`src/rtl/keypad_scan_encoder_if.sv`:
```
// Keypad pin and report handshake bundle for keypad_scan_encoder.
// slave: the encoder side; master: keypad pins plus the report consumer.
interface keypad_scan_encoder_if;
  logic [3:0] col;
  logic [3:0] row;
  logic [3:0] key;
  logic       valid;
  logic       ready;
  logic       multi;
  logic       ovr;

  modport slave  (input col, ready, output row, key, valid, multi, ovr);
  modport master (output col, ready, input row, key, valid, multi, ovr);
endinterface

```
`src/rtl/keypad_scan_encoder.sv`:
```
// 4x4 active-low keypad scanner with per-scan debounce and a VALID/READY report port.
// A report is {row, col} of the first closed key; MULTI flags more than one closed key.
module keypad_scan_encoder #(
  parameter int DWELL    = 4,
  parameter int DEBOUNCE = 3
) (
  input  logic clk,
  input  logic rst,
  keypad_scan_encoder_if.slave kif
);
  localparam int DW = (DWELL > 1) ? $clog2(DWELL) : 1;
  localparam int CW = $clog2(DEBOUNCE + 1);

  typedef enum logic [1:0] {IDLE, COUNT, PRESSED} state_t;

  logic [1:0]    r;
  logic [DW-1:0] d;
  logic          sample, scan_end;

  assign sample   = (d == DW'(DWELL - 1));
  assign scan_end = sample && (r == 2'd3);
  assign kif.row  = ~(4'b0001 << r);

  always_ff @(posedge clk or posedge rst) begin
    if (rst) begin
      r <= '0;
      d <= '0;
    end else if (sample) begin
      d <= '0;
      r <= r + 2'd1;
    end else begin
      d <= d + DW'(1);
    end
  end

  // Fold the currently driven row into the running scan result.
  logic [3:0] closed;
  logic [1:0] first_col;
  logic [2:0] row_cnt, hit_sum;
  logic       acc_found, res_found, res_multi;
  logic [3:0] acc_code, res_code;
  logic [1:0] acc_hits, res_hits;

  always_comb begin
    closed    = ~kif.col;
    first_col = '0;
    row_cnt   = '0;
    for (int i = 3; i >= 0; i--)
      if (closed[i]) first_col = 2'(i);
    for (int i = 0; i < 4; i++)
      row_cnt = row_cnt + 3'(closed[i]);
    res_found = acc_found | (|closed);
    res_code  = acc_found ? acc_code : {r, first_col};
    hit_sum   = 3'(acc_hits) + row_cnt;
    res_hits  = (hit_sum >= 3'd2) ? 2'd2 : hit_sum[1:0];
    res_multi = res_hits[1];
  end

  always_ff @(posedge clk or posedge rst) begin
    if (rst) begin
      acc_found <= 1'b0;
      acc_code  <= '0;
      acc_hits  <= '0;
    end else if (scan_end) begin
      acc_found <= 1'b0;
      acc_code  <= '0;
      acc_hits  <= '0;
    end else if (sample) begin
      acc_found <= res_found;
      acc_code  <= res_code;
      acc_hits  <= res_hits;
    end
  end

  state_t        state, state_n;
  logic [CW-1:0] cnt, cnt_n, rel, rel_n;
  logic [3:0]    held, held_n;
  logic          held_multi, held_multi_n;
  logic          issue, issue_n;

  always_ff @(posedge clk or posedge rst) begin
    if (rst) begin
      state      <= IDLE;
      cnt        <= '0;
      rel        <= '0;
      held       <= '0;
      held_multi <= 1'b0;
      issue      <= 1'b0;
    end else begin
      state      <= state_n;
      cnt        <= cnt_n;
      rel        <= rel_n;
      held       <= held_n;
      held_multi <= held_multi_n;
      issue      <= issue_n;
    end
  end

  always_comb begin
    state_n      = state;
    cnt_n        = cnt;
    rel_n        = rel;
    held_n       = held;
    held_multi_n = held_multi;
    issue_n      = 1'b0;
    if (scan_end) begin
      case (state)
        IDLE: if (res_found) begin
          held_n       = res_code;
          held_multi_n = res_multi;
          cnt_n        = CW'(1);
          state_n      = COUNT;
          if (DEBOUNCE == 1) begin
            issue_n = 1'b1;
            state_n = PRESSED;
            rel_n   = '0;
          end
        end
        COUNT: begin
          if (!res_found) begin
            state_n = IDLE;
          end else if (res_code != held) begin
            held_n       = res_code;
            held_multi_n = res_multi;
            cnt_n        = CW'(1);
          end else begin
            held_multi_n = res_multi;
            cnt_n        = cnt + CW'(1);
            if (cnt_n == CW'(DEBOUNCE)) begin
              issue_n = 1'b1;
              state_n = PRESSED;
              rel_n   = '0;
            end
          end
        end
        PRESSED: begin
          // Any key, including a different one, just restarts release counting.
          if (res_found) begin
            rel_n = '0;
          end else begin
            rel_n = rel + CW'(1);
            if (rel_n == CW'(DEBOUNCE)) state_n = IDLE;
          end
        end
        default: state_n = IDLE;
      endcase
    end
  end

  logic [3:0] key_q;
  logic       valid_q, multi_q, ovr_q;

  always_ff @(posedge clk or posedge rst) begin
    if (rst) begin
      key_q   <= '0;
      valid_q <= 1'b0;
      multi_q <= 1'b0;
      ovr_q   <= 1'b0;
    end else if (issue) begin
      // A consumer accepting in this same cycle frees the slot for the new report.
      if (!valid_q || kif.ready) begin
        key_q   <= held;
        multi_q <= held_multi;
        valid_q <= 1'b1;
      end else begin
        ovr_q <= 1'b1;
      end
    end else if (valid_q && kif.ready) begin
      valid_q <= 1'b0;
    end
  end

  assign kif.key   = key_q;
  assign kif.valid = valid_q;
  assign kif.multi = multi_q;
  assign kif.ovr   = ovr_q;
endmodule

```
`src/flat_wrapper.sv`:
```
// flat-port wrapper written by rule: the top's interface ports become plain ports
module keypad_scan_encoder_flat 
#(
  parameter int DWELL    = 4,
  parameter int DEBOUNCE = 3
)
  (clk, rst, kif_col, kif_ready, kif_row, kif_key, kif_valid, kif_multi, kif_ovr);
  keypad_scan_encoder_if kif_i ();
  input  logic clk;
  input  logic rst;
  input wire logic [$bits(kif_i.col)-1:0] kif_col;
  input wire logic [$bits(kif_i.ready)-1:0] kif_ready;
  output wire logic [$bits(kif_i.row)-1:0] kif_row;
  output wire logic [$bits(kif_i.key)-1:0] kif_key;
  output wire logic [$bits(kif_i.valid)-1:0] kif_valid;
  output wire logic [$bits(kif_i.multi)-1:0] kif_multi;
  output wire logic [$bits(kif_i.ovr)-1:0] kif_ovr;
  assign kif_i.col = kif_col;
  assign kif_i.ready = kif_ready;
  assign kif_row = kif_i.row;
  assign kif_key = kif_i.key;
  assign kif_valid = kif_i.valid;
  assign kif_multi = kif_i.multi;
  assign kif_ovr = kif_i.ovr;
  keypad_scan_encoder #(.DWELL(DWELL), .DEBOUNCE(DEBOUNCE)) u_core (.clk(clk), .rst(rst), .kif(kif_i));
endmodule
```
`config.mk`:
```
export PLATFORM = asap7
export DESIGN_NAME = keypad_scan_encoder_flat
export DESIGN_NICKNAME = d
export VERILOG_FILES = /design/src/rtl/keypad_scan_encoder_if.sv /design/src/rtl/keypad_scan_encoder.sv /design/src/flat_wrapper.sv
export SDC_FILE = /design/constraint.sdc
export NUM_CORES = 1
export LEC_CHECK = 0
export BUFFER_PORTS_ARGS = -buffer_cell BUFx2_ASAP7_75t_R
export CELL_PAD_IN_SITES_DETAIL_PLACEMENT = 2
export CELL_PAD_IN_SITES_GLOBAL_PLACEMENT = 2
export CORE_ASPECT_RATIO = 0.5
export CORE_MARGIN = 1
export CORE_UTILIZATION = 44
export CORNER = TC
export DETAILED_ROUTE_END_ITERATION = 12
export PLACE_DENSITY_LB_ADDON = 0.25
export SKIP_CTS_REPAIR_TIMING = 1
export SLEW_MARGIN = 20
export SYNTH_ARGS = -nofsm -noshare
export SYNTH_HDL_FRONTEND = slang
export SYNTH_SLANG_ARGS = --single-unit
```
`constraint.sdc`:
```
# times in ps, capacitances in fF
create_clock -name clk -period 680 [get_ports clk]
set_clock_uncertainty 5 [all_clocks]
set_input_delay 102 -clock clk [delete_from_list [all_inputs] [get_ports clk]]
set_output_delay 102 -clock clk [all_outputs]
set_load 1 [all_outputs]
```
==> summary.md, run 1 <==
| Metric | Value |
|---|---|
| ANT cells | 0 |
| Reg-to-Reg Start | u_core.acc_found |
| Post-synthesis cell type count | 34 |
| HP Class | in -> async |
| Crit start category | flop |
| Drt first pass iters | 3 |
| Largest net degree at the start of global routing | 14 |
| Routed via count | 1707 |
| Gpl congestion | 0.555 |
| Tmin final | 390 ps |
| First-pass GRT wire length | 817 um |
| Setup TNS | 0 ps |
| R2R Setup Slk | 290 ps |
| Max-slew headroom | 59.1% |
| GRT M4 Usage | 2.22% |
| Syn-to-layout area delta | 16.2% |
| Final Util | 54.2% |
| Final Setup Violations | 0 |
| Die ar. | 94.8 um^2 |
| Synth Register Bits | 30 |
| Latest clock arrival within the worst-skew pair | 54 ps |
| IO buf count | 17 |
| Pwr Density | 3520 nW/um^2 |
| DRT Wirelength | 490 um |
| P_sw | 0.0000317 W |
| Clk pwr share | 42.4% |
| Std cell rows | 19 |
| Max-slew violations | 0 |
| Seq pwr share | 38.6% |
| Crit Path Max Fanout | 12 |
| Leakage power | 21.7 nW |
| Outcome | finished clean |
| Worst Setup Path Type | reg -> reg |
| Top_reg_cell synth | DFFASRHQNx1 |
| Share of the yosys chip area belonging to registers | 44.3% |
| CTS Buf Count | 5 |
| Initial drt markers | 46 |
| Busiest grt layer | M2 |
| Global Route M2 Usage | 16.7% |
| Peak supply drop | 1640 uV |
| Switching Share | 30.2% |
| Fin nets | 233 |
| H-tree levels | 2 |
| CTS tree | done |
| Vias in the first global route | 1677 |
| Share of cells above drive strength 1 | 31.4% |
| Slew @ Worst Pin | 131 ps |
| Total Routing Usage GR | 6.99% |
| Max Cap Viol | 0 |
| RSZ-0062 raised after global routing | false |
| Initial cell density of the core | 46.6% |
| Drt drc | 0 |
| Overall power | 0.000105 W |
| CTS Buffer Depth | 2 |
| Synthesized instance count | 176 |
| CTS clk-pin slew, worst paths | 20 ps |
| Die Wd | 12.8 um |
| Root Driver | BUFx4 |
| F_max | 2560 MHz |
| Setup crit end kind | flop |
| Cells on worst reg2reg path | 6 |
| Period utilisation layout | 57.4% |
| Int Power | 0.0000733 W |
| YS warnings | 1 |
| Crit path DAT | 422 ps |
| M3 usage | 13.3% |
| Gate power share | 19.0% |
| Antenna Nets Post-Route | 0 |
| Core area | 55.1 um^2 |
| Post-synth ARST share | 100% |
| Post-synthesis area per instance | 0.146 um^2 |
| Final hold viol count | 0 |
| Drt wl/cell | 1.86 um |
| Vias per inst | 6.47 |
| CTS sink count | 30 |
| Number of top-level design ports | 18 |
| Critical path required time | 711 ps |
| Die Height | 7.40 um |
| Synthesized area | 25.7 um^2 |
| Post-DP HPWL | 394 um |
| Overflow after GRT | 0 |
| Reg-to-Reg End | u_core.held[1] |
| Most frequent cells in the layout | DFFASRHQNx1, TIEHIx1, INVx1, BUFx2, NAND2x1 |
## flip-flops by register name, indices dropped and copies added, names as in the netlist
register and count:
u_core.r 2, u_core.held 4, u_core.acc_hits 2, u_core.held_multi 1
u_core.kif.key 4, u_core.rel 2, u_core.d 2, u_core.cnt 2
u_core.kif.multi 1, u_core.kif.valid 1, u_core.state 2, u_core.acc_found 1
u_core.acc_code 4, u_core.issue 1, u_core.kif.ovr 1
## how the worst max path moves through the flow
stage,startpoint,end,slack [ps],cells past startpoint
4_1_cts,u_core.acc_found,u_core.held[1],292,6
6_report,u_core.acc_found,u_core.held[1],290,6
3_3_place_gp,u_core.acc_found,u_core.held[2],297,6
5_1_grt,u_core.acc_found,u_core.held[1],277,6
3_5_place_dp,u_core.acc_found,u_core.held[3],289,6
2_1_floorplan,kif_col[1],u_core.held[2],334,8
## Yosys cell counts (2+ instances only)
cell         instances  area, um^2
AOI21x1              3       0.350
BUFx3                2       0.175
AO21x2               3       0.306
AND2x2               8       0.700
AO21x1               6       0.525
NAND2x1             14        1.22
OA21x2               9       0.919
BUFx2                2       0.146
OR4x1                2       0.204
DFFASRHQNx1         30        11.4
INVx1               29        1.27
XOR2x2               6       0.962
NOR2x1               6       0.525
AND3x1               2       0.175
XNOR2x2              5       0.802
OR2x2                2       0.175
AND4x1               3       0.306
OA211x2              7       0.816
OAI21x1              6       0.700
OAI22x1              6       0.875
AND5x1               3       0.350
OR3x1               10       0.875
## layout make-up
class                           count  area (um^2)
Sequential cell                    30         11.4
Clock inverter                      1       0.0729
Timing Repair Buffer               19         1.53
Clock buffer                        7        0.919
Fill cell                         377         25.3
Tie cell                           30         1.31
Multi-Input combinational cell    110         12.3
Inverter                           29         1.27
Tap cell                           38         1.11
## worst max-delay path: stages, from the launching register on
cell	delay [ps]
DFFASRHQNx1	104
INVx1	50
AO21x1	41
XOR2x2	31
OR5x1	74
OA211x2	50
AOI21x1	13
## layer usage
metal | routed length, um | up-vias
M7 | 0 | -
M6 | 0 | 0
M5 | 11 | 0
M4 | 28 | 13
M3 | 222 | 57
M2 | 227 | 979
M1 | - | 658
## kinds of logic (layout without fill, tap and decap cells)
kind of cell	after synthesis	in the layout	share of synthesized area (%)
and+or+nand+nor	53	53	19.1
AOI/OAI and AO/OA	45	45	21.0
buffers and inverters	35	56	7.78
DFF	30	30	44.3
xor gates and xnor gates	11	11	6.87
adders and majority gates	1	1	0.795
other	1	30	0.170
## power groups by stage
stage	Clock (W)	Combinational, W	Sequential (W)
2_1_floorplan	0	0.0000175	0.0000411
3_3_place_gp	0	0.0000191	0.0000415
3_5_place_dp	0	0.0000200	0.0000416
4_1_cts	0.0000452	0.0000200	0.0000405
5_1_grt	0.0000469	0.0000212	0.0000407
6_report	0.0000446	0.0000200	0.0000405
## stage by stage
step / area [um^2] / hold WS [ps] / std cells / setup slack, ps
2_1_floorplan: 27.0 / 49.0 / 205 / 334
3_3_place_gp: 28.6 / 51.4 / 254 / 297
3_5_place_dp: 28.9 / 52.9 / 256 / 289
4_1_cts: 29.9 / 51.9 / 264 / 292
5_1_grt: 29.9 / 53.3 / 264 / 277
6_report: 29.9 / 51.5 / 264 / 290
No activity file was read; power rests on OpenSTA's default activity.
==> run 2: changes to the inputs <==
ABC_AREA = 1   (was unset)
CORE_UTILIZATION = 36   (was 44)
clock period = 326 ps   (was 680 ps; I/O delays follow)
==> run 2 against run 1 <==
Net effect:
- first-iteration DRC count fell by 2.2%
- register-to-register slack worse by 270 ps
- critical endpoint is now u_core.held[3]
- sequential power rose by 82%
- clock-buffer cell count grew 1
- critical path depth up 4
==> summary.md, run 2 <==
| Metric | Value |
|---|---|
| Setup TNS | 0 ps (unchanged) |
| Routed via count | 1632 (-4.4%) |
| Synth Register Bits | 30 (unchanged) |
| Synthesized area | 26.4 um^2 (+2.7%) |
| Pwr Density | 5820 nW/um^2 (+65%) |
| Drt wl/cell | 1.68 um (-9.5%) |
| Most frequent cells in the layout | INVx1, DFFASRHQNx1, TIEHIx1, NOR2x1, NAND2x1 |
| CTS clk-pin slew, worst paths | 20 ps (about the same) |
| Cell Count, Final, Fillers Out | 288 (+9.1%) |
| Worst Setup Path Type | reg -> reg |
| Gpl congestion | 0.520 (-6.2%) |
| Outcome | finished clean |
| Core area | 71.5 um^2 (+30%) |
| DP Cell Count | 280 (+9.4%) |
| Synthesized instance count | 190 (+8.0%) |
| Tmin final | 306 ps (-84.7 ps) |
| Post-synth ARST share | 100% (unchanged) |
| Antenna Nets Post-Route | 0 (unchanged) |
| YS warnings | 1 (unchanged) |
| Top-count cell post-synth | INVx1 |
| Die Wd | 14.1 um (+10%) |
| HP Class | in -> reg |
| Vias per inst | 5.67 (-12%) |
| Final hold viol count | 0 (unchanged) |
| Share of cells above drive strength 1 | 24.2% (-7.2 points) |
| Number of top-level design ports | 18 (unchanged) |
| Std cell rows | 22 (+3) |
| Latest clock arrival within the worst-skew pair | 55 ps (about the same) |
| Drt drc | 0 (unchanged) |
| Pre-CTS setup slack | 18.7 ps (-271 ps) |
| IO buf count | 17 (unchanged) |
| ANT cells | 0 (unchanged) |
| Max-slew headroom | 69.3% (+10 points) |
| Fill count | 445 (+18%) |
| Share of the yosys chip area belonging to registers | 43.1% (-1.2 points) |
| Post-DP HPWL | 388 um (-1.4%) |
| Cell mode on critical path | OAI21x1 |
| Slowest cell on the critical path | DFFASRHQNx1 |
| Critical path required time | 358 ps (-353 ps) |
| Period utilisation layout | 93.8% (+36 points) |
| Post-route setup slack | 20.3 ps (-269 ps) |
| Syn-to-layout area delta | 17.7% |
| Max Cap Viol | 0 (unchanged) |
| Synth area leaders | DFFASRHQNx1, NOR2x1, NAND2x1 |
| H-tree levels | 2 (unchanged) |
| Vias in the first global route | 1731 (+3.2%) |
| Post-synthesis cell type count | 32 (-5.9%) |
| DRT Wirelength | 484 um (-1.2%) |
| Setup crit end kind | flop |
| Largest stage delay, worst path | 60 ps (-44 ps) |
| CTS sink count | 30 (unchanged) |
| Post-synth top area share | 43.1% (-1.2 points) |
| Die ar. | 114 um^2 (+20%) |
| RSZ-0062 raised after global routing | false |
| CTS Buffer Depth | 2 (unchanged) |
| Peak supply drop | 1890 uV (+15%) |
| CTS tree | done |
| Largest net degree at the start of global routing | 31 (+17) |
| Crit Path Max Fanout | 10 (-2) |
| Initial cell density of the core | 36.9% (-9.7 points) |
| Initial drt markers | 45 (-2.2%) |
| Crit start category | flop |
| Critical path cell sequence | BUFx6f > INVx6 > NOR2x1 > OAI21x1 > NAND2x2 > NOR2x2 > NAND3x2 > OAI21x1 > NAND2x1 > OA21x2 |
| CTS Buf Count | 5 (unchanged) |
| Largest delay share family, worst path | simple AND/OR/NAND/NOR gates |
| Fin nets | 251 (+7.7%) |
| Final Setup Violations | 0 (unchanged) |
| Leakage power | 24.7 nW (+14%) |
| Top cells by count, synth | INVx1, DFFASRHQNx1, NOR2x1 |
| Die Height | 8.05 um (+8.8%) |
| Root Driver | BUFx4 |
| Slew @ Worst Pin | 98.3 ps (-32.6 ps) |
| Crit path DAT | 338 ps (-84 ps) |
| Max-slew violations | 0 (unchanged) |
| Post-synthesis area per instance | 0.139 um^2 (-4.9%) |
| Buf/Inv on CP | 2 (+1) |
| Yosys top cell by area | DFFASRHQNx1 |
| Drt first pass iters | 2 (-1) |
| First-pass GRT wire length | 811 um (-0.73%) |
| Most common cell after layout, fill and taps aside | INVx1 |
| Top_reg_cell synth | DFFASRHQNx1 |
| F_max | 3270 MHz (+28%) |
| Total Routing Usage GR | 5.78% (-1.2 points) |
| Overflow after GRT | 0 (unchanged) |
## run 2: metal layers
| metal | vias up | global-route usage, % | wire length [um] |
|---|---|---|---|
| M5 | 0 | 2.16 | 18 |
| M2 | 917 | 12.7 | 203 |
| M1 | 652 | - | - |
| M4 | 18 | 2.09 | 23 |
| M6 | 0 | 0 | 0 |
| M3 | 45 | 11.4 | 238 |
| M7 | - | 0 | 0 |
## run 2: final timing paths
path	cells past startpoint	startpoint	to	slack (ps)
worst max-delay path	10	u_core.acc_found	u_core.held[3]	20
worst min-delay path	3	kif_ready	u_core.kif.ovr	17
worst max register to register	10	u_core.acc_found	u_core.held[3]	20
worst min register to register	0	u_core.d[0]	u_core.d[0]	50
max in group asynchronous	3	rst	u_core.state[1]	265
min in group asynchronous	3	rst	u_core.kif.key[2]	17
## run 2: report_power, final
part	internal, W	switching, W	leakage [nW]	total [W]
Sequential	0.0000736	0.0000000000851	5.10	0.0000736
Clock	0.0000536	0.0000387	1.21	0.0000923
Combinational	0.00000460	0.0000100	18.4	0.0000146
## run 2: per-stage QoR
step,instance area [um^2],utilization (%),total power (W),hold slack (ps)
2_1_floorplan,27.6,-,0.0000874,46.0
3_3_place_gp,30.1,42.1,0.0000904,47.2
3_5_place_dp,30.1,42.1,0.0000905,48.5
4_1_cts,31.0,43.4,0.000182,16.0
5_1_grt,31.0,43.4,0.000187,15.2
6_report,31.0,43.4,0.000181,17.2
## run 2: area by class of cell
| cell class | instances | area [um^2] | area share [%] |
|---|---|---|---|
| tie | 30 | 1.31 | 4.23 |
| inverter | 41 | 1.88 | 6.06 |
| multi-input combinational | 115 | 12.7 | 40.8 |
| sequential | 30 | 11.4 | 36.6 |
| timing repair buffer | 20 | 1.56 | 5.03 |
| tap | 44 | 1.28 | 4.13 |
| clock buffer | 8 | 0.962 | 3.10 |
## run 2: cell families (layout without fill, tap and decap cells)
logic type | count (synthesis) | count (layout) | synth area share, %
AND/OR/NAND/NOR | 71 | 71 | 28.1
adder cells (fa/ha/maj) | 1 | 1 | 0.774
flip-flops | 30 | 30 | 43.1
XOR/XNOR | 7 | 7 | 4.31
other | 1 | 30 | 0.166
buffers and inverters | 44 | 69 | 8.68
AO/OA/AOI/OAI | 36 | 36 | 14.9
## run 2: worst min-delay path: cells and delay by family
kind / cells / cell delay, ps
simple gates: 1 / 8
buf+inv: 1 / 15
compound gates: 1 / 20
==> run 3: changes to the inputs <==
CELL_PAD_IN_SITES_DETAIL_PLACEMENT = 1   (was 2)
CELL_PAD_IN_SITES_GLOBAL_PLACEMENT = 1   (was 2)
CORE_UTILIZATION = 43   (was 36)
==> run 3 against run 2 <==
Net effect:
- setup slack better by 0.94 ps
- maximum frequency up 0.31%
- global-route usage increased by 0.20 points
- flip-flop and latch count unchanged
- largest power group is now sequential cells
- hold slack improved by 1.8 ps
- core utilization up 8.0 points
- clock power decreased by 26%
- critical path type unchanged
- final area shrank 1.5%
- critical endpoint is now u_core.held[2]
- first-iteration DRC count decreased by 36%
==> summary.md, run 3 (same netlist as run 2, synthesis figures left out) <==
| Metric | Value |
|---|---|
| Outcome | finished clean |
| Die Height | 7.54 um (-6.4%) |
| Root Driver | BUFx4 |
| Setup crit end kind | flop |
| Crit Path Max Fanout | 10 (unchanged) |
| Syn-to-layout area delta | 15.9% |
| Most frequent cells in the layout | INVx1, DFFASRHQNx1, TIEHIx1, NOR2x1, NAND2x1 |
| Period utilisation layout | 93.5% (-0.29 points) |
| Post-DP HPWL | 352 um (-9.3%) |
| Routed via count | 1658 (+1.6%) |
| Leakage power | 24.0 nW (-2.8%) |
| Pwr Density | 5120 nW/um^2 (-12%) |
| Latest clock arrival within the worst-skew pair | 53 ps (-2 ps) |
| Critical path required time | 356 ps (-2 ps) |
| Die Wd | 13.1 um (-7.3%) |
| Switching Share | 28.4% (+1.4 points) |
| RSZ-0062 raised after global routing | false |
| Antenna Nets Post-Route | 0 (unchanged) |
| CTS Buffer Depth | 2 (unchanged) |
| Register area | 11.4 um^2 (unchanged) |
| Peak supply drop | 2390 uV (+26%) |
| Std cell rows | 20 (-9.1%) |
| ANT cells | 0 (unchanged) |
| Largest delay share family, worst path | simple AND/OR/NAND/NOR gates |
| Final Util | 51.4% (+8.0 points) |
| Drt wl/cell | 1.56 um (-7.3%) |
| GRT M4 Usage | 2.27% (+0.18 points) |
| Initial drt markers | 29 (-36%) |
| Tmin final | 305 ps (-0.944 ps) |
| Multi-input gate area | 12.7 um^2 (unchanged) |
| M3 usage | 11.9% (+0.51 points) |
| Max Cap Viol | 0 (unchanged) |
| Seq pwr share | 47.1% (+6.3 points) |
| CTS clk-pin slew, worst paths | 18 ps (about the same) |
| Overflow after GRT | 0 (unchanged) |
| Largest net degree at the start of global routing | 31 (unchanged) |
| Int Power | 0.000112 W (-15%) |
| Die ar. | 98.6 um^2 (-13%) |
| Critical path cell sequence | BUFx3 > INVx6 > NOR2x1 > OAI21x1 > NAND2x2 > NOR2x2 > NAND3x2 > OAI21x1 > NAND2x1 > OA21x2 |
| Hold WS | 19.0 ps (+1.81 ps) |
| CTS tree | done |
| Share of cells above drive strength 1 | 23.9% (-0.31 points) |
| Clk pwr share | 43.5% (-7.6 points) |
| Cell mode on critical path | OAI21x1 |
| Vias per inst | 5.86 (+3.4%) |
| Setup TNS | 0 ps (unchanged) |
| Max-slew violations | 0 (unchanged) |
| First-pass GRT wire length | 751 um (-7.4%) |
| Worst Setup Path Type | reg -> reg |
| Busiest grt layer | M2 |
| CTS sink count | 30 (unchanged) |
| R2R Setup Slk | 21 ps (about the same) |
| Most common cell after layout, fill and taps aside | INVx1 |
| Vias in the first global route | 1685 (-2.7%) |
| P_sw | 0.0000444 W (-8.9%) |
| DRT Wirelength | 441 um (-8.9%) |
| CTS Buf Count | 5 (unchanged) |
| Fill count | 423 (-4.9%) |
| Crit start category | flop |
| Slew @ Worst Pin | 92.0 ps (-6.30 ps) |
| Drt drc | 0 (unchanged) |
| Final hold viol count | 0 (unchanged) |
| Crit path DAT | 335 ps (-3 ps) |
| IO buf count | 17 (unchanged) |
| Total Routing Usage GR | 5.98% (+0.20 points) |
| Gate power share | 9.4% (+1.3 points) |
| Drt first pass iters | 2 (unchanged) |
| Largest stage delay, worst path | 56 ps (-4 ps) |
| F_max | 3280 MHz (+0.31%) |
| Final Setup Violations | 0 (unchanged) |
| Core area | 59.5 um^2 (-17%) |
| Fin nets | 251 (unchanged) |
| Gpl congestion | 0.514 (-1.3%) |
| Buf/Inv on CP | 2 (unchanged) |
| Number of top-level design ports | 18 (unchanged) |
| Slowest cell on the critical path | DFFASRHQNx1 |
| Initial cell density of the core | 44.3% (+7.5 points) |
| Global Route M2 Usage | 13.8% (+1.1 points) |
| HP Class | in -> reg |
| Max-slew headroom | 71.2% (+2.0 points) |
| H-tree levels | 2 (unchanged) |
## run 3: cell type report
class	count	share of cell area [%]
Timing Repair Buffer	20	4.91
Clock buffer	7	2.15
Multi-Input combinational cell	115	41.5
Tap cell	40	3.82
Inverter	41	6.15
Sequential cell	30	37.2
Tie cell	30	4.29
## run 3: final timing paths
| check | to | cells after the start | startpoint |
|---|---|---|---|
| min in group asynchronous | u_core.kif.key[3] | 3 | rst |
| worst min register to register | u_core.d[0] | 0 | u_core.d[0] |
| worst max-delay path | u_core.held[2] | 10 | u_core.acc_found |
| max in group asynchronous | u_core.rel[1] | 3 | rst |
| worst max register to register | u_core.held[2] | 10 | u_core.acc_found |
| worst min-delay path | u_core.kif.valid | 3 | kif_ready |
## run 3: layer usage
layer	share of wire, %	wire length [um]
M5	1.8	8
M4	6.6	29
M7	0	0
M2	43	189
M3	48	213
M6	0	0
## run 3: worst register-to-register path, stage delays in order, from the launching register on
cell and delay [ps]:
DFFASRHQNx1 56, BUFx3 37, INVx6 16, NOR2x1 14
OAI21x1 15, NAND2x2 19, NOR2x2 17, NAND3x2 27
OAI21x1 35, NAND2x1 22, OA21x2 24
## run 3: power groups by stage
stage	clock, W	combinational [W]	sequential (W)
5_1_grt	0.0000728	0.0000158	0.0000736
6_report	0.0000680	0.0000147	0.0000737
3_5_place_dp	0	0.0000147	0.0000758
4_1_cts	0.0000697	0.0000148	0.0000737
3_3_place_gp	0	0.0000146	0.0000758
2_1_floorplan	0	0.0000116	0.0000758
## run 3: through the flow
stage	setup WS, ps	instance area (um^2)	cells	total power (W)
3_3_place_gp	20.6	29.9	276	0.0000904
3_5_place_dp	17.2	29.9	276	0.0000905
5_1_grt	7.58	30.6	283	0.000162
4_1_cts	21.8	30.6	283	0.000158
6_report	21.3	30.6	283	0.000156
2_1_floorplan	32.2	27.6	219	0.0000874
